### config.mk
export PLATFORM = ihp-sg13g2
export DESIGN_NAME = neuron_nbits
export DESIGN_NICKNAME = d
export VERILOG_FILES = /design/src/rtl/neuron_pkg.sv /design/src/rtl/neuron_mac.sv /design/src/rtl/neuron_nbits.sv
export SDC_FILE = /design/constraint.sdc
export NUM_CORES = 1
export LEC_CHECK = 0
export BUFFER_PORTS_ARGS = -buffer_cell sg13g2_buf_2
export CELL_PAD_IN_SITES_DETAIL_PLACEMENT = 1
export CELL_PAD_IN_SITES_GLOBAL_PLACEMENT = 1
export CORE_ASPECT_RATIO = 1.2
export CORE_UTILIZATION = 54
export DETAILED_ROUTE_END_ITERATION = 10
export PLACE_DENSITY_LB_ADDON = 0.2
export REMOVE_ABC_BUFFERS = 1
export SLEW_MARGIN = 15
export SYNTH_ARGS = -nofsm -noshare
export SYNTH_HDL_FRONTEND = slang
export SYNTH_SLANG_ARGS = --single-unit
### constraint.sdc
create_clock -name clk -period 5.54 [get_ports clk]
set_input_delay 0.554 -clock clk [delete_from_list [all_inputs] [get_ports clk]]
set_output_delay 0.554 -clock clk [all_outputs]
set_load 0.01 [all_outputs]
### src/rtl/neuron_pkg.sv
// Constants and helpers shared by the neuron datapath. The saturating add is sized for the
// widest legal accumulator, and the live accumulator width is passed in at each call.
package neuron_pkg;
  localparam int GUARD_BITS = 8;
  localparam int ACT_ONE    = 1;
  localparam int ACT_ZERO   = 0;

  // Widest accumulator supported: WIDTH=32 -> 2*32+8.
  localparam int SAT_MAX_W = 2*32 + GUARD_BITS;
  typedef logic signed [SAT_MAX_W-1:0] sat_t;

  // Sign-extended a+b, clamped to the signed range of a w-bit accumulator.
  function automatic sat_t sat_add(input sat_t a, input sat_t b, input int unsigned w);
    logic signed [SAT_MAX_W:0] s, one, lim, hi, lo;
    sat_t r;
    one = {{SAT_MAX_W{1'b0}}, 1'b1};
    s   = {a[SAT_MAX_W-1], a} + {b[SAT_MAX_W-1], b};
    lim = one << (w - 1);
    hi  = lim - one;
    lo  = -lim;
    if (s > hi)      r = hi[SAT_MAX_W-1:0];
    else if (s < lo) r = lo[SAT_MAX_W-1:0];
    else             r = s[SAT_MAX_W-1:0];
    return r;
  endfunction
endpackage

### src/rtl/neuron_mac.sv
// Multiply-accumulate core: full-precision signed product folded into a saturating
// accumulator register.
module neuron_mac
  import neuron_pkg::*;
#(
  parameter  int WIDTH     = 8,
  localparam int ACC_WIDTH = 2*WIDTH + GUARD_BITS
) (
  input  logic                        i_clk,
  input  logic                        i_rst,
  input  logic                        i_en,
  input  logic signed [WIDTH-1:0]     i_w,
  input  logic signed [WIDTH-1:0]     i_x,
  output logic signed [ACC_WIDTH-1:0] o_acc
);
  logic signed [2*WIDTH-1:0]   w_prod;
  sat_t                        w_prod_ext, w_acc_ext, w_sum;
  logic signed [ACC_WIDTH-1:0] r_acc;

  // Operands widened first so the product keeps every bit.
  assign w_prod     = $signed({{WIDTH{i_w[WIDTH-1]}}, i_w}) *
                      $signed({{WIDTH{i_x[WIDTH-1]}}, i_x});
  assign w_prod_ext = sat_t'(w_prod);
  assign w_acc_ext  = sat_t'(r_acc);
  assign w_sum      = sat_add(w_acc_ext, w_prod_ext, ACC_WIDTH);

  always_ff @(posedge i_clk) begin
    if (i_rst)     r_acc <= '0;
    else if (i_en) r_acc <= w_sum[ACC_WIDTH-1:0];
  end

  assign o_acc = r_acc;
endmodule

### src/rtl/neuron_nbits.sv
// Single neuron: saturating MAC followed by a registered step activation (Out is 0 or 1,
// and lags the accumulator by one edge).
module neuron_nbits
  import neuron_pkg::*;
#(
  parameter  int WIDTH     = 8,
  localparam int ACC_WIDTH = 2*WIDTH + GUARD_BITS
) (
  input  logic                    clk,
  input  logic                    rst,
  input  logic                    en,
  input  logic signed [WIDTH-1:0] W,
  input  logic signed [WIDTH-1:0] X,
  output logic signed [WIDTH-1:0] Out
);
  logic signed [ACC_WIDTH-1:0] w_acc;
  logic                        w_act;
  logic signed [WIDTH-1:0]     r_out;

  neuron_mac #(.WIDTH(WIDTH)) u_mac (
    .i_clk (clk),
    .i_rst (rst),
    .i_en  (en),
    .i_w   (W),
    .i_x   (X),
    .o_acc (w_acc)
  );

  // Strictly positive: sign clear and not zero.
  assign w_act = !w_acc[ACC_WIDTH-1] && (w_acc != '0);

  always_ff @(posedge clk) begin
    if (rst) r_out <= WIDTH'(ACT_ZERO);
    else     r_out <= w_act ? WIDTH'(ACT_ONE) : WIDTH'(ACT_ZERO);
  end

  assign Out = r_out;
endmodule

# After elaboration in Yosys (flattened, before gate mapping)
# Index checks and enable logic that the tools add are counted.
[totals]
ff_bits = 32
inputBits = 19
[classes]
order_cmp = 2
n_mux = 3
n_addsub = 1
mul = 1
reduce_logical = 3
[ops]
columns = ["op", "count"]
rows = [
  ["2-to-1 mux 24 bit", 2],
  ["adder 24 x 16 -> 25 bit", 1],
  ["greater-than comparator 25 x 24 -> 1 bit, second input constant", 1],
  ["< comparator 25 x 24 -> 1 bit, second input constant", 1],
  ["nonzero test 24 bit", 1],
  ["multiplier 8 x 8 -> 16 bit", 1],
  ["logical AND 1 bit", 1],
  ["logical NOT 1 bit", 1],
  ["2-to-1 mux 1 bit", 1],
]

# Longest topological paths before layout
# Gate-level depths: netlist (run 1).
[depth]
depth_word = 5
ltp_mapped = 25
depth_no_buf = 19

# By module
# A second synthesis (run 1) with hierarchy kept.
[hier_totals]
cells_unflattened = 1532
area_unflattened_um2 = 16894.1
[modules_own_cells]
columns = ["mod", "instances", "seq_area_each_um2", "area_each_um2", "cells_each"]
rows = [
  ["neuron_mac", 1, 1175.7, 16636.4, 1512],
  ["neuron_nbits", 1, 49.0, 257.6, 20],
]

# Worst setup path before layout (run 1)
# No wires, ideal clock.
[synth_path]
path_type = "input port to flip-flop"
from = "input X[0]"
to = "register u_mac.r_acc[12], in the netlist u_mac.o_acc[12]"
setup_time_ns = 0.121
setup_slack_ns = 2.160
arrival_ns = 3.258
n_path_buf = 4
cell_stages = 23
required_time_ns = 5.419
cell_sequence = "buf_8 > xor2_1 > and2_1 > buf_8 > xnor2_1 > a21oi_2 > a21o_1 > nor4_1 > nor4_2 > xnor2_1 > xor2_1 > a221oi_1 > nor4_2 > a221oi_1 > nor4_2 > nor4_2 > nor2_2 > xnor2_1 > buf_8 > buf_8 > o21ai_1 > nor2_1 > nor2_1"
[synth_via]
elab_chain_len = 5
elab_cells_between_ends = 6
[synth_lines]
columns = ["item", "line_no", "source"]
rows = [
  ["from (decl)", "neuron_nbits.sv:13", "input logic signed [WIDTH-1:0] X,"],
  ["multiplier 8 x 8 -> 16 bit (*)", "neuron_mac.sv:21", "assign w_prod = $signed({{WIDTH{i_w[WIDTH-1]}}, i_w}) *"],
  ["adder 24 x 16 -> 25 bit (*)", "neuron_pkg.sv:17", "s = {a[SAT_MAX_W-1], a} + {b[SAT_MAX_W-1], b};"],
  ["< comparator 25 x 24 -> 1 bit", "neuron_pkg.sv:22", "else if (s < lo) r = lo[SAT_MAX_W-1:0];"],
  ["2-to-1 mux 24 bit", "neuron_pkg.sv:22", ""],
  ["2-to-1 mux 24 bit (*)", "neuron_pkg.sv:21", "if (s > hi) r = hi[SAT_MAX_W-1:0];"],
  ["to (signal assigned)", "neuron_mac.sv:29", "else if (i_en) r_acc <= w_sum[ACC_WIDTH-1:0];"],
  ["to (decl)", "neuron_mac.sv:18", "logic signed [ACC_WIDTH-1:0] r_acc;"],
]
# Every way passes the cells marked *; elsewhere a longest branch is shown, timed or not.
# A chain may end at the register's enable or synchronous reset.

# Worst setup path after layout (run 1)
[layout_path]
from = "input X[3]"
to = "register u_mac.r_acc[8], in the netlist u_mac.o_acc[8]"
# Same word-level chain as after synthesis.

==> results.md, run 1 <==
- CTS hold repair buffers: 0
- Total grt overflow: 0
- Core area: 0.02466 mm2
- Crit end category: flop
- Share of cells above drive strength 1: 0.03168
- P_sw: 1.659 mW
- Crit-path max FO: 8
- Placed Area: 0.01363 mm2
- WL Metal3: 12.10 mm
- Critical Path Max Stage Delay: 0.26 ns
- Final std cells w/o fill: 1294
- Rows: 45
- Routed WL per cell: 23.43 um
- Final Util: 0.5581
- Post-CTS Setup Bufs: 0
- Status: complete, no violations
- Levels on crit path: 26
- Worst path buffer plus inverter count: 8
- Port buffer count: 19
- I/O pin total: 27
- Top Family by Delay on Critical Path: buffers and inverters
- Vias in the first global route: 8444
- Worst-Skew Late Latency: 0.14 ns
- First-pass GRT wire length: 49.98 mm
- Total power draw: 3.050 mW
- Sequential area share after synthesis: 0.08931
- Yosys warns: 1
- Seq cells post-synth: 25
- WP data arrival: 4.56 ns
- Comb power frac: 0.831
- Final wirelength: 30.32 mm
- Antenna violations before repair: 0
- Tmin final: 4.528 ns
- Metal2 wire length: 17.44 mm
- Post-route setup TNS: 0 ns
- HPWL after detailed placement: 25.81 mm
- Number of DRC markers in iteration 0: 391
- Final Cycle Share: 0.8173
- Final net count: 1312
- N_taps: 0
- Flop2flop setup slack: 1.82 ns
- CTS buffer count: 5
- RD Place Congestion: 0.4877
- Area grow syn2layout: 0.3438%
- Clock Power Share: 0.038
- Area of the mapped netlist: 0.01372 mm2
- Clock sinks: 25
- Drt drc: 0
- Leakage power: 576.8 nW
- DR pass1 iterations: 4
- Max_slew headroom: 0.8317
- Crit-path slowest cell: xnor2_1
- Syn avg cell area: 10.91 um2
- Fin. Hold Viols: 0
- Reg power frac: 0.131
- Gate Count Post-Synth: 1257
- Fmax: 220.9 MHz
- Initial Utilization: 0.5562
- Reg2Reg Depth: 23
- Worst Skew: 0.001419 ns
- Worst Hold Class: reg -> reg
- H-tree Lvls: 2
- Die H: 209.6 um
- Pre-CTS WS: 0.8887 ns
- Required time worst endpoint: 5.57 ns
- TritonCTS clock tree: done
- Max_cap viols: 0
- Worst slew pin tran: 0.4220 ns
- CTS Buffer Depth: 2
- PostCTS Resize Cnt: 0
- Wire length on Metal4: 784 um
- Slew Limit Fails: 0
- Die Footprint: 0.03783 mm2
- Top cell by count, worst path: buf_1
- Critical setup path kind: in -> reg
- Antenna viol nets, final: 0
- Via density per instance: 6.404
- Setup ws final: 1.012 ns
- Design area: 0.01376 mm2
- Vias: 8287
- Worst Hold Depth: 1
- Reg clk slew, reported paths: 0.03 ns
- Pins over their fanout limit: 0
- Root Buffer: buf_8
- GRT Total Usage: 0.1051
- Final Setup Violations: 0
- Critical path startpoint category: input pin
- Int Power: 1.391 mW
- Pwr/cell area: 221.6 mW/mm2
- Hold Slack: 0.3240 ns
- Die extent in x: 180.5 um
- Max IR drop VDD: 0.007259 V
- Diodes inserted: 0
- Switching Fraction: 0.5439
- Cells after DPL: 1286
- Synth cell types: 38
- Largest net degree at the start of global routing: 9
- RSZ-0062 raised after global routing: false
- Top Metal Used: Metal4
[final cells by class]
| class | instances | area [um2] |
|---|---|---|
| clock buffer | 5 | 117.9 |
| clock inverter | 3 | 16.33 |
| fill | 2043 | 10900 |
| inverter | 39 | 214.1 |
| multi-input combinational | 1083 | 11140 |
| sequential | 25 | 1225 |
| tie | 32 | 232.2 |
| timing repair buffer | 107 | 814.7 |
[final timing paths]
path,to,start
max,u_mac.o_acc[8],X[3]
min,Out[0],u_mac.o_acc[23]
max reg2reg,u_mac.o_acc[8],u_mac.o_acc[9]
min reg2reg,Out[0],u_mac.o_acc[23]
[power by group through the flow]
| stage | registers (mW) | logic, mW | clock network, mW |
|---|---|---|---|
| after detailed placement | 0.403 | 2.50 | 0 |
| after CTS | 0.400 | 2.52 | 0.118 |
| after global placement | 0.399 | 2.42 | 0 |
| after floorplan | 0.395 | 1.95 | 0 |
| after global routing | 0.408 | 2.81 | 0.123 |
| final | 0.400 | 2.53 | 0.116 |
[kinds of logic after synthesis]
group | count (synthesis) | synth area share
AND/OR/NAND/NOR | 503 | 0.3210
AO/OA/AOI/OAI | 371 | 0.2662
XOR/XNOR | 194 | 0.2053
buffers and inverters | 147 | 0.09724
flip-flops | 25 | 0.08931
multiplexers | 15 | 0.01985
other | 2 | 0.001058
[sequential cells by signal, summed over array words and instances (netlist names)]
signal       count
Out              1
u_mac.o_acc     24
[worst reg2reg max path, delay by kind of cell, from the launching register on]
family                    cells  stage delay (ns)
AOI/OAI and AO/OA             6             1.05
xor gates and xnor gates      3             0.48
buffers and inverters         5             0.82
DFF                           1             0.23
and+or+nand+nor               9             1.03
[cell usage after synthesis]
library cell  number  area, um2
a221oi_1          22      319.3
a22oi_1           34      368.9
buf_1             57      413.7
or4_1              6      87.09
nor2_2             2      21.77
a21oi_2            4      58.06
nor4_2             5      108.9
xor2_1            51      740.3
and3_1             8      101.6
buf_4             10      145.2
dfrbpq_1          25       1225
nand2b_1          33      299.4
nor4_1            12      130.6
nor2_1           110      798.3
and2_1            25      226.8
nor3_1            30      272.2
nor3_2             1      16.33
and4_1             6      87.09
nand3_1           48      435.5
o21ai_1          163       1479
a21o_1            23      292.1
or3_1              6      76.20
tiehi              1      7.258
a21oi_1          125       1134
nor2b_2            1      12.70
nand2_1          130      943.5
or2_1             27      244.9
nand3b_1           4      50.80
xnor2_1          143       2076
nand2_2            1      10.89
nor2b_1           25      226.8
buf_8             13      306.6
nand4_1           23      250.4
mux2_1            15      272.2
inv_2              1      7.258
buf_2             28      254.0
inv_1             38      206.8
tielo              1      7.258
[routing by layer]
metal   vias to the layer above  global-route usage
Metal4                        0           0.0001178
Metal5                        -                   0
Metal3                      153              0.1492
Metal2                     3756              0.2873
Metal1                     4378                   -
[cell usage in the layout, fill, tap and decap left out, types with 30 or more instances in the layout]
cell,instances
buf_1,86
nand3_1,48
xor2_1,51
a21oi_1,125
xnor2_1,143
nand2_1,130
nor2_1,110
nand2b_1,33
inv_1,41
o21ai_1,163
a22oi_1,34
nor3_1,30
Note: power is estimated with default switching activity, not from simulation.
==> run 2, diff against run 1 <==
--- a/config.mk
+++ b/config.mk
@@ -9,7 +9,7 @@
 export CELL_PAD_IN_SITES_DETAIL_PLACEMENT = 1
 export CELL_PAD_IN_SITES_GLOBAL_PLACEMENT = 1
 export CORE_ASPECT_RATIO = 1.2
-export CORE_UTILIZATION = 54
+export CORE_UTILIZATION = 45
 export DETAILED_ROUTE_END_ITERATION = 10
 export PLACE_DENSITY_LB_ADDON = 0.2
 export REMOVE_ABC_BUFFERS = 1
==> constraint.sdc (replaced) <==
create_clock -name clk -period 3.95 [get_ports clk]
set_input_delay 0.395 -clock clk [delete_from_list [all_inputs] [get_ports clk]]
set_output_delay 0.395 -clock clk [all_outputs]
set_load 0.01 [all_outputs]
==> run 2 against run 1 <==
Against the previous run:
- die area is 16% higher
- combinational power is 47% higher
- non-clock buffer count is 49 higher
- core utilization fell by 8.4 points
- cell area is 3.4% higher
- first-iteration DRC count is 18% higher
- highest routed layer is now Metal5
- sequential cell count did not move
- count of clock-buffer cells in the layout unchanged
- worst setup slack worse by 0.72 ns
- critical path depth down 2
- largest power group unchanged
- critical endpoint unchanged
- hold slack gained 0.0010 ns
- largest cell class unchanged
==> results.md, run 2 (synthesis results as in run 1) <==
- Status: complete, no violations
- DR pass1 iterations: 4 (unchanged)
- Tmin final: 3.653 ns
- Vias: 8528 (+2.9%)
- Largest net degree at the start of global routing: 9 (unchanged)
- CTS Buffer Depth: 2 (unchanged)
- Final Setup Violations: 0 (unchanged)
- Core area: 0.03003 mm2 (+22%)
- RR Startpoint: u_mac.o_acc[8]
- Worst Hold Depth: 1 (unchanged)
- Leakage power: 889.6 nW (+54%)
- Max IR drop VDD: 0.006161 V (-15%)
- WL Metal3: 12.72 mm (+5.1%)
- Fmax: 273.7 MHz
- Required time worst endpoint: 3.97 ns (-1.60 ns)
- WP data arrival: 3.67 ns (-0.89 ns)
- Max_slew headroom: 0.8693 (+0.03760)
- Total grt overflow: 0 (unchanged)
- Reg clk slew, reported paths: 0.03 ns (about the same)
- Initial Utilization: 0.4567 (-0.09948)
- Drt drc: 0 (unchanged)
- Cells after DPL: 1312 (+2.0%)
- Die extent in x: 194.4 um (+7.7%)
- Vias in the first global route: 8594 (+1.8%)
- Port buffer count: 19 (unchanged)
- Commonest cells after routing, fill and taps aside: o21ai_1 (163), xnor2_1 (143), nand2_1 (130), a21oi_1 (125), buf_1 (116)
- FILL cells: 2441 (+19%)
- Max_cap viols: 0 (unchanged)
- Area grow syn2layout: 3.757%
- Wire length on Metal4: 836 um (+6.6%)
- Critical Path Source: X[0]
- HPWL after detailed placement: 26.90 mm (+4.2%)
- Slew Limit Fails: 0 (unchanged)
- First-pass GRT wire length: 51.88 mm (+3.8%)
- Share of cells above drive strength 1: 0.04840 (+0.01671)
- Antenna viol nets, final: 0 (unchanged)
- Final std cells w/o fill: 1343 (+3.8%)
- Via density per instance: 6.350 (-0.85%)
- Clock sinks: 25 (unchanged)
- Hold path startpoint: u_mac.o_acc[23]
- Metal2 wire length: 18.35 mm (+5.3%)
- Final wirelength: 31.93 mm (+5.3%)
- Rows: 50 (+11%)
- GRT Total Usage: 0.09507 (-0.01005)
- Hold Slack: 0.3250 ns (+0.001003 ns)
- Commonest non-fill, non-tap cell in the layout: o21ai_1
- Die Footprint: 0.04397 mm2 (+16%)
- N_taps: 0 (unchanged)
- RD Place Congestion: 0.4890 (+0.27%)
- Diodes inserted: 0 (unchanged)
- Critical path startpoint category: input pin
- Crit end category: flop
- Crit-path max FO: 8 (unchanged)
- Critical setup path kind: in -> reg
- Root Buffer: buf_8
- Die H: 226.2 um (+7.9%)
- Number of DRC markers in iteration 0: 463 (+18%)
- Final net count: 1361 (+3.7%)
- Pwr/cell area: 311.8 mW/mm2 (+41%)
- Worst slew pin tran: 0.3277 ns (-0.09428 ns)
- Reg2Reg Depth: 22 (-4.3%)
- Routed WL per cell: 23.77 um (+1.5%)
- Antenna violations before repair: 0 (unchanged)
- Flop2flop setup slack: 0.59 ns (-1.23 ns)
- Worst-Skew Late Latency: 0.15 ns (about the same)
- TritonCTS clock tree: done
- Fin. Hold Viols: 0 (unchanged)
- Pins over their fanout limit: 0 (unchanged)
- Total power draw: 4.437 mW (+45%)
- I/O pin total: 27 (unchanged)
- Placed Area: 0.01387 mm2 (+1.8%)
- Final Cycle Share: 0.9248
- Worst Hold Class: reg -> reg
- Final Util: 0.4739 (-0.08423)
- Worst Skew: 0.003753 ns (+0.002335 ns)
- Reg2reg end: u_mac.o_acc[8]
- CTS buffer count: 5 (unchanged)
- Max reg flops: 24 (unchanged)
- Worst hold path endpoint: Out[0]
- H-tree Lvls: 2 (unchanged)
- Design area: 0.01423 mm2 (+3.4%)
==> run 2: cell types whose count changed in the layout (fill, tap and decap cells not counted), sizes merged <==
cell	before	now
buf	112	161
==> run 2: what timing repair did <==
action | 4_1_cts | 5_1_grt
endpoints found under the setup margin | 0 | 21
gates resized for setup | 0 | 9
setup buffers | 0 | 23
hold buffers | 0 | 0
==> run 2: where the power goes <==
group	internal, mW	switching, mW
Sequential	0.477	0.0834
Combinational	1.48	2.23
Clock	0.0960	0.0701
Total	2.06	2.38
==> run 2: stage by stage <==
stage | setup TNS [ns] | worst slack, ns
finish | 0 | 0.2969
global route | -0.01457 | -0.008328
CTS | 0 | 0.2375
detailed placement | 0 | 0.08979
global placement | 0 | 0.2085
floorplan | -0.5615 | -0.1003
==> run 2: worst max-delay path by stage <==
stage / to
2_1_floorplan: u_mac.o_acc[0]
3_3_place_gp: u_mac.o_acc[8]
3_5_place_dp: u_mac.o_acc[8]
4_1_cts: u_mac.o_acc[8]
5_1_grt: u_mac.o_acc[8]
6_report: u_mac.o_acc[8]
==> run 2: final cells by class <==
type                    count  area, um2  share of cell area
clock buffers               5      117.9            0.008288
repair buffers            156       1236             0.08683
clock inverters             3      16.33            0.001148
multi-input cells        1083      11190              0.7863
flip-flops and latches     25       1225             0.08606
tie cells                  32      232.2             0.01632
inverters                  39      214.1             0.01505
==> run 2: routing by layer <==
layer / global-route usage / part of all wire
Metal5: 0 / 0.00066
Metal4: 0.001283 / 0.026
Metal3: 0.1388 / 0.40
Metal2: 0.2503 / 0.57
==> run 2: worst max-delay path, stage by stage <==
cell	delay, ns
buf_2	0.11
buf_4	0.14
or2_1	0.12
a21oi_1	0.10
o21ai_1	0.18
nand3b_1	0.18
a22oi_1	0.22
nor4_2	0.09
nor4_2	0.16
xnor2_1	0.22
xor2_1	0.20
a221oi_1	0.14
buf_1	0.11
or4_1	0.24
o21ai_1	0.18
a21oi_1	0.10
or3_1	0.18
a21oi_1	0.08
nor2_1	0.05
buf_4	0.10
buf_1	0.14
a21oi_1	0.09
nor2_1	0.05
nor2_1	0.07
==> run 3, diff against run 2 <==
--- a/config.mk
+++ b/config.mk
@@ -5,14 +5,16 @@
 export SDC_FILE = /design/constraint.sdc
 export NUM_CORES = 1
 export LEC_CHECK = 0
+export ABC_AREA = 1
 export BUFFER_PORTS_ARGS = -buffer_cell sg13g2_buf_2
 export CELL_PAD_IN_SITES_DETAIL_PLACEMENT = 1
 export CELL_PAD_IN_SITES_GLOBAL_PLACEMENT = 1
 export CORE_ASPECT_RATIO = 1.2
-export CORE_UTILIZATION = 45
+export CORE_UTILIZATION = 44
 export DETAILED_ROUTE_END_ITERATION = 10
 export PLACE_DENSITY_LB_ADDON = 0.2
 export REMOVE_ABC_BUFFERS = 1
+export SKIP_CTS_REPAIR_TIMING = 1
 export SLEW_MARGIN = 15
 export SYNTH_ARGS = -nofsm -noshare
 export SYNTH_HDL_FRONTEND = slang
==> run 3 against run 2 <==
Against the previous run:
- worst setup slack lost 0.058 ns
- count of clock-buffer cells in the layout unchanged
- first-iteration DRC count decreased by 41%
- sequential share of layout area rose by 1.6 points
- critical path type unchanged
- highest routed layer is now Metal4
==> results.md, run 3 <==
- Status: complete, no violations
- FILL cells: 1957 (-20%)
- Via density per instance: 5.470 (-14%)
- RR Startpoint: u_mac.o_acc[6]
- CTS buffer count: 5 (unchanged)
- Max_cap viols: 0 (unchanged)
- Rows: 45 (-10%)
- Commonest cells after routing, fill and taps aside: xnor2_1 (139), nand2_1 (118), inv_1 (112), nor2_1 (103), buf_1 (90)
- First-pass GRT wire length: 36.60 mm (-29%)
- Fmax: 269.5 MHz (-1.6%)
- Root Buffer: buf_8
- Fin. Hold Viols: 0 (unchanged)
- HPWL after detailed placement: 19.69 mm (-27%)
- WL Metal3: 8.824 mm (-31%)
- Top-count cell post-synth: nand2_1
- Reg2reg end: u_mac.o_acc[3]
- Hold path startpoint: u_mac.o_acc[23]
- Area of the multi-input gates: 0.008589 mm2 (-23%)
- Top cell by count, worst path: nand2_2
- Metal2 wire length: 14.10 mm (-23%)
- GRT Total Usage: 0.08272 (-0.01235)
- Share of cells above drive strength 1: 0.1521 (+0.1037)
- Synth cell types: 32 (-16%)
- Die extent in x: 178.6 um (-8.1%)
- Die Footprint: 0.03702 mm2 (-16%)
- DR pass1 iterations: 4 (unchanged)
- Largest net degree at the start of global routing: 9 (unchanged)
- Crit end category: flop
- Die H: 207.3 um (-8.4%)
- Core area: 0.02433 mm2 (-19%)
- Post-route setup TNS: 0 ns (unchanged)
- Sequential area share after synthesis: 0.1125 (+0.02322)
- TritonCTS clock tree: done
- Worst Hold Depth: 1 (unchanged)
- Vias: 6187 (-27%)
- Drt drc: 0 (unchanged)
- Final wirelength: 23.58 mm (-26%)
- Area of the mapped netlist: 0.01088 mm2 (-21%)
- Port buffer count: 19 (unchanged)
- Slew Limit Fails: 0 (unchanged)
- Worst Hold Class: reg -> reg
- H-tree Lvls: 2 (unchanged)
- Total grt overflow: 0 (unchanged)
- Wire length on Metal4: 657 um (-21%)
- Critical Path Max Stage Delay: 0.17 ns (-0.07 ns)
- Routed WL per cell: 20.85 um (-12%)
- Number of DRC markers in iteration 0: 271 (-41%)
- Initial Utilization: 0.4474 (-0.009384)
- RD Place Congestion: 0.4623 (-5.5%)
- Vias in the first global route: 6231 (-27%)
- Synth top area share: 0.1854 (+0.03401)
- Worst hold path endpoint: Out[0]
- Top Metal Used: Metal4
- Reg2Reg Depth: 34 (+55%)
- Antenna viol nets, final: 0 (unchanged)
- Commonest non-fill, non-tap cell in the layout: xnor2_1
- Final std cells w/o fill: 1131 (-16%)
- Worst-Skew Late Latency: 0.15 ns (about the same)
- Max reg flops: 24 (unchanged)
- Placed Area: 0.01105 mm2 (-20%)
- Final net count: 1149 (-16%)
- N_taps: 0 (unchanged)
- Critical setup path kind: in -> reg
- Reg clk slew, reported paths: 0.03 ns (about the same)
- Seq cells post-synth: 25 (unchanged)
- Worst slew pin tran: 0.2757 ns (-0.05198 ns)
- Max_slew headroom: 0.8900 (+0.02073)
- Sequential Area: 0.001225 mm2 (unchanged)
- Hold Slack: 0.2901 ns (-0.03487 ns)
- Pins over their fanout limit: 0 (unchanged)
- Yosys warns: 1 (unchanged)
- Antenna violations before repair: 0 (unchanged)
- Syn avg cell area: 10.78 um2 (-1.2%)
- Crit-path max FO: 8 (unchanged)
- Area leader, netlist: xnor2_1
- Flop2flop setup slack: 0.52 ns (-0.07 ns)
- CTS Buffer Depth: 2 (unchanged)
- Final Cycle Share: 0.9395 (+0.01462)
- Area contributors post-synth: xnor2_1 (19%), dfrbpq_1 (11%), nand2_1 (9.9%)
- Required time worst endpoint: 3.97 ns (about the same)
- Design area: 0.01204 mm2 (-15%)
- Gate Count Post-Synth: 1010 (-20%)
- Clock sinks: 25 (unchanged)
- WP data arrival: 3.73 ns (+0.06 ns)
- Top post-synthesis cells by count: nand2_1 (148), xnor2_1 (139), inv_1 (111)
- Worst Skew: 0.001630 ns (-0.002124 ns)
- Critical path startpoint category: input pin
- Crit-path slowest cell: nand3_1
- Final Setup Violations: 0 (unchanged)
- Cells after DPL: 1063 (-19%)
- Diodes inserted: 0 (unchanged)
- Tmin final: 3.711 ns (+0.05775 ns)
- Most used DFF post-synth: dfrbpq_1
- Area grow syn2layout: 10.64%
- I/O pin total: 27 (unchanged)
-- run 3: layout make-up --
cell class                 count  area share
clock buffer                   5    0.009794
clock inverter                 3    0.001356
inverter                     114     0.05289
multi-input combinational    826      0.7133
sequential                    25      0.1017
tie                           32     0.01929
timing repair buffer         126      0.1017
-- run 3: worst max-delay path by stage --
| stage | startpoint | to | slack, ns | cells after the start |
|---|---|---|---|---|
| 2_1_floorplan | W[7] | u_mac.o_acc[14] | 0.23 | 30 |
| 3_3_place_gp | W[5] | u_mac.o_acc[0] | 0.05 | 35 |
| 3_5_place_dp | W[2] | u_mac.o_acc[2] | -0.03 | 36 |
| 4_1_cts | W[2] | u_mac.o_acc[7] | 0.11 | 36 |
| 5_1_grt | W[4] | u_mac.o_acc[3] | -0.14 | 36 |
| 6_report | X[7] | u_mac.o_acc[3] | 0.24 | 38 |
-- run 3: through the flow --
step,setup WS [ns],utilization
after floorplan,0.2265,-
after global placement,0.04559,0.4541
after detailed placement,-0.02853,0.4541
after CTS,0.1098,0.4596
after global routing,-0.1428,0.4949
final,0.2391,0.4949
-- run 3: cells by family after synthesis --
logic type      synth area share
flops                     0.1125
compound gates            0.1547
simple gates              0.3547
buf+inv                   0.1127
other cells             0.001334
xor+xnor                  0.2641
-- run 3: critical path, delay by kind of cell --
| family | cells | cell delay, ns |
|---|---|---|
| xor+xnor | 5 | 0.71 |
| simple gates | 26 | 1.97 |
| buf+inv | 5 | 0.44 |
| compound gates | 2 | 0.17 |
-- run 3: per-layer routing --
metal,track usage,vias to the layer above
Metal5,0,-
Metal4,0.003642,0
Metal1,-,3391
Metal3,0.1157,82
Metal2,0.2231,2714
Power of run 3 is left out: the tool's default activity adds up to more than one toggle a clock period on the data nets, which glitch-free logic cannot reach.
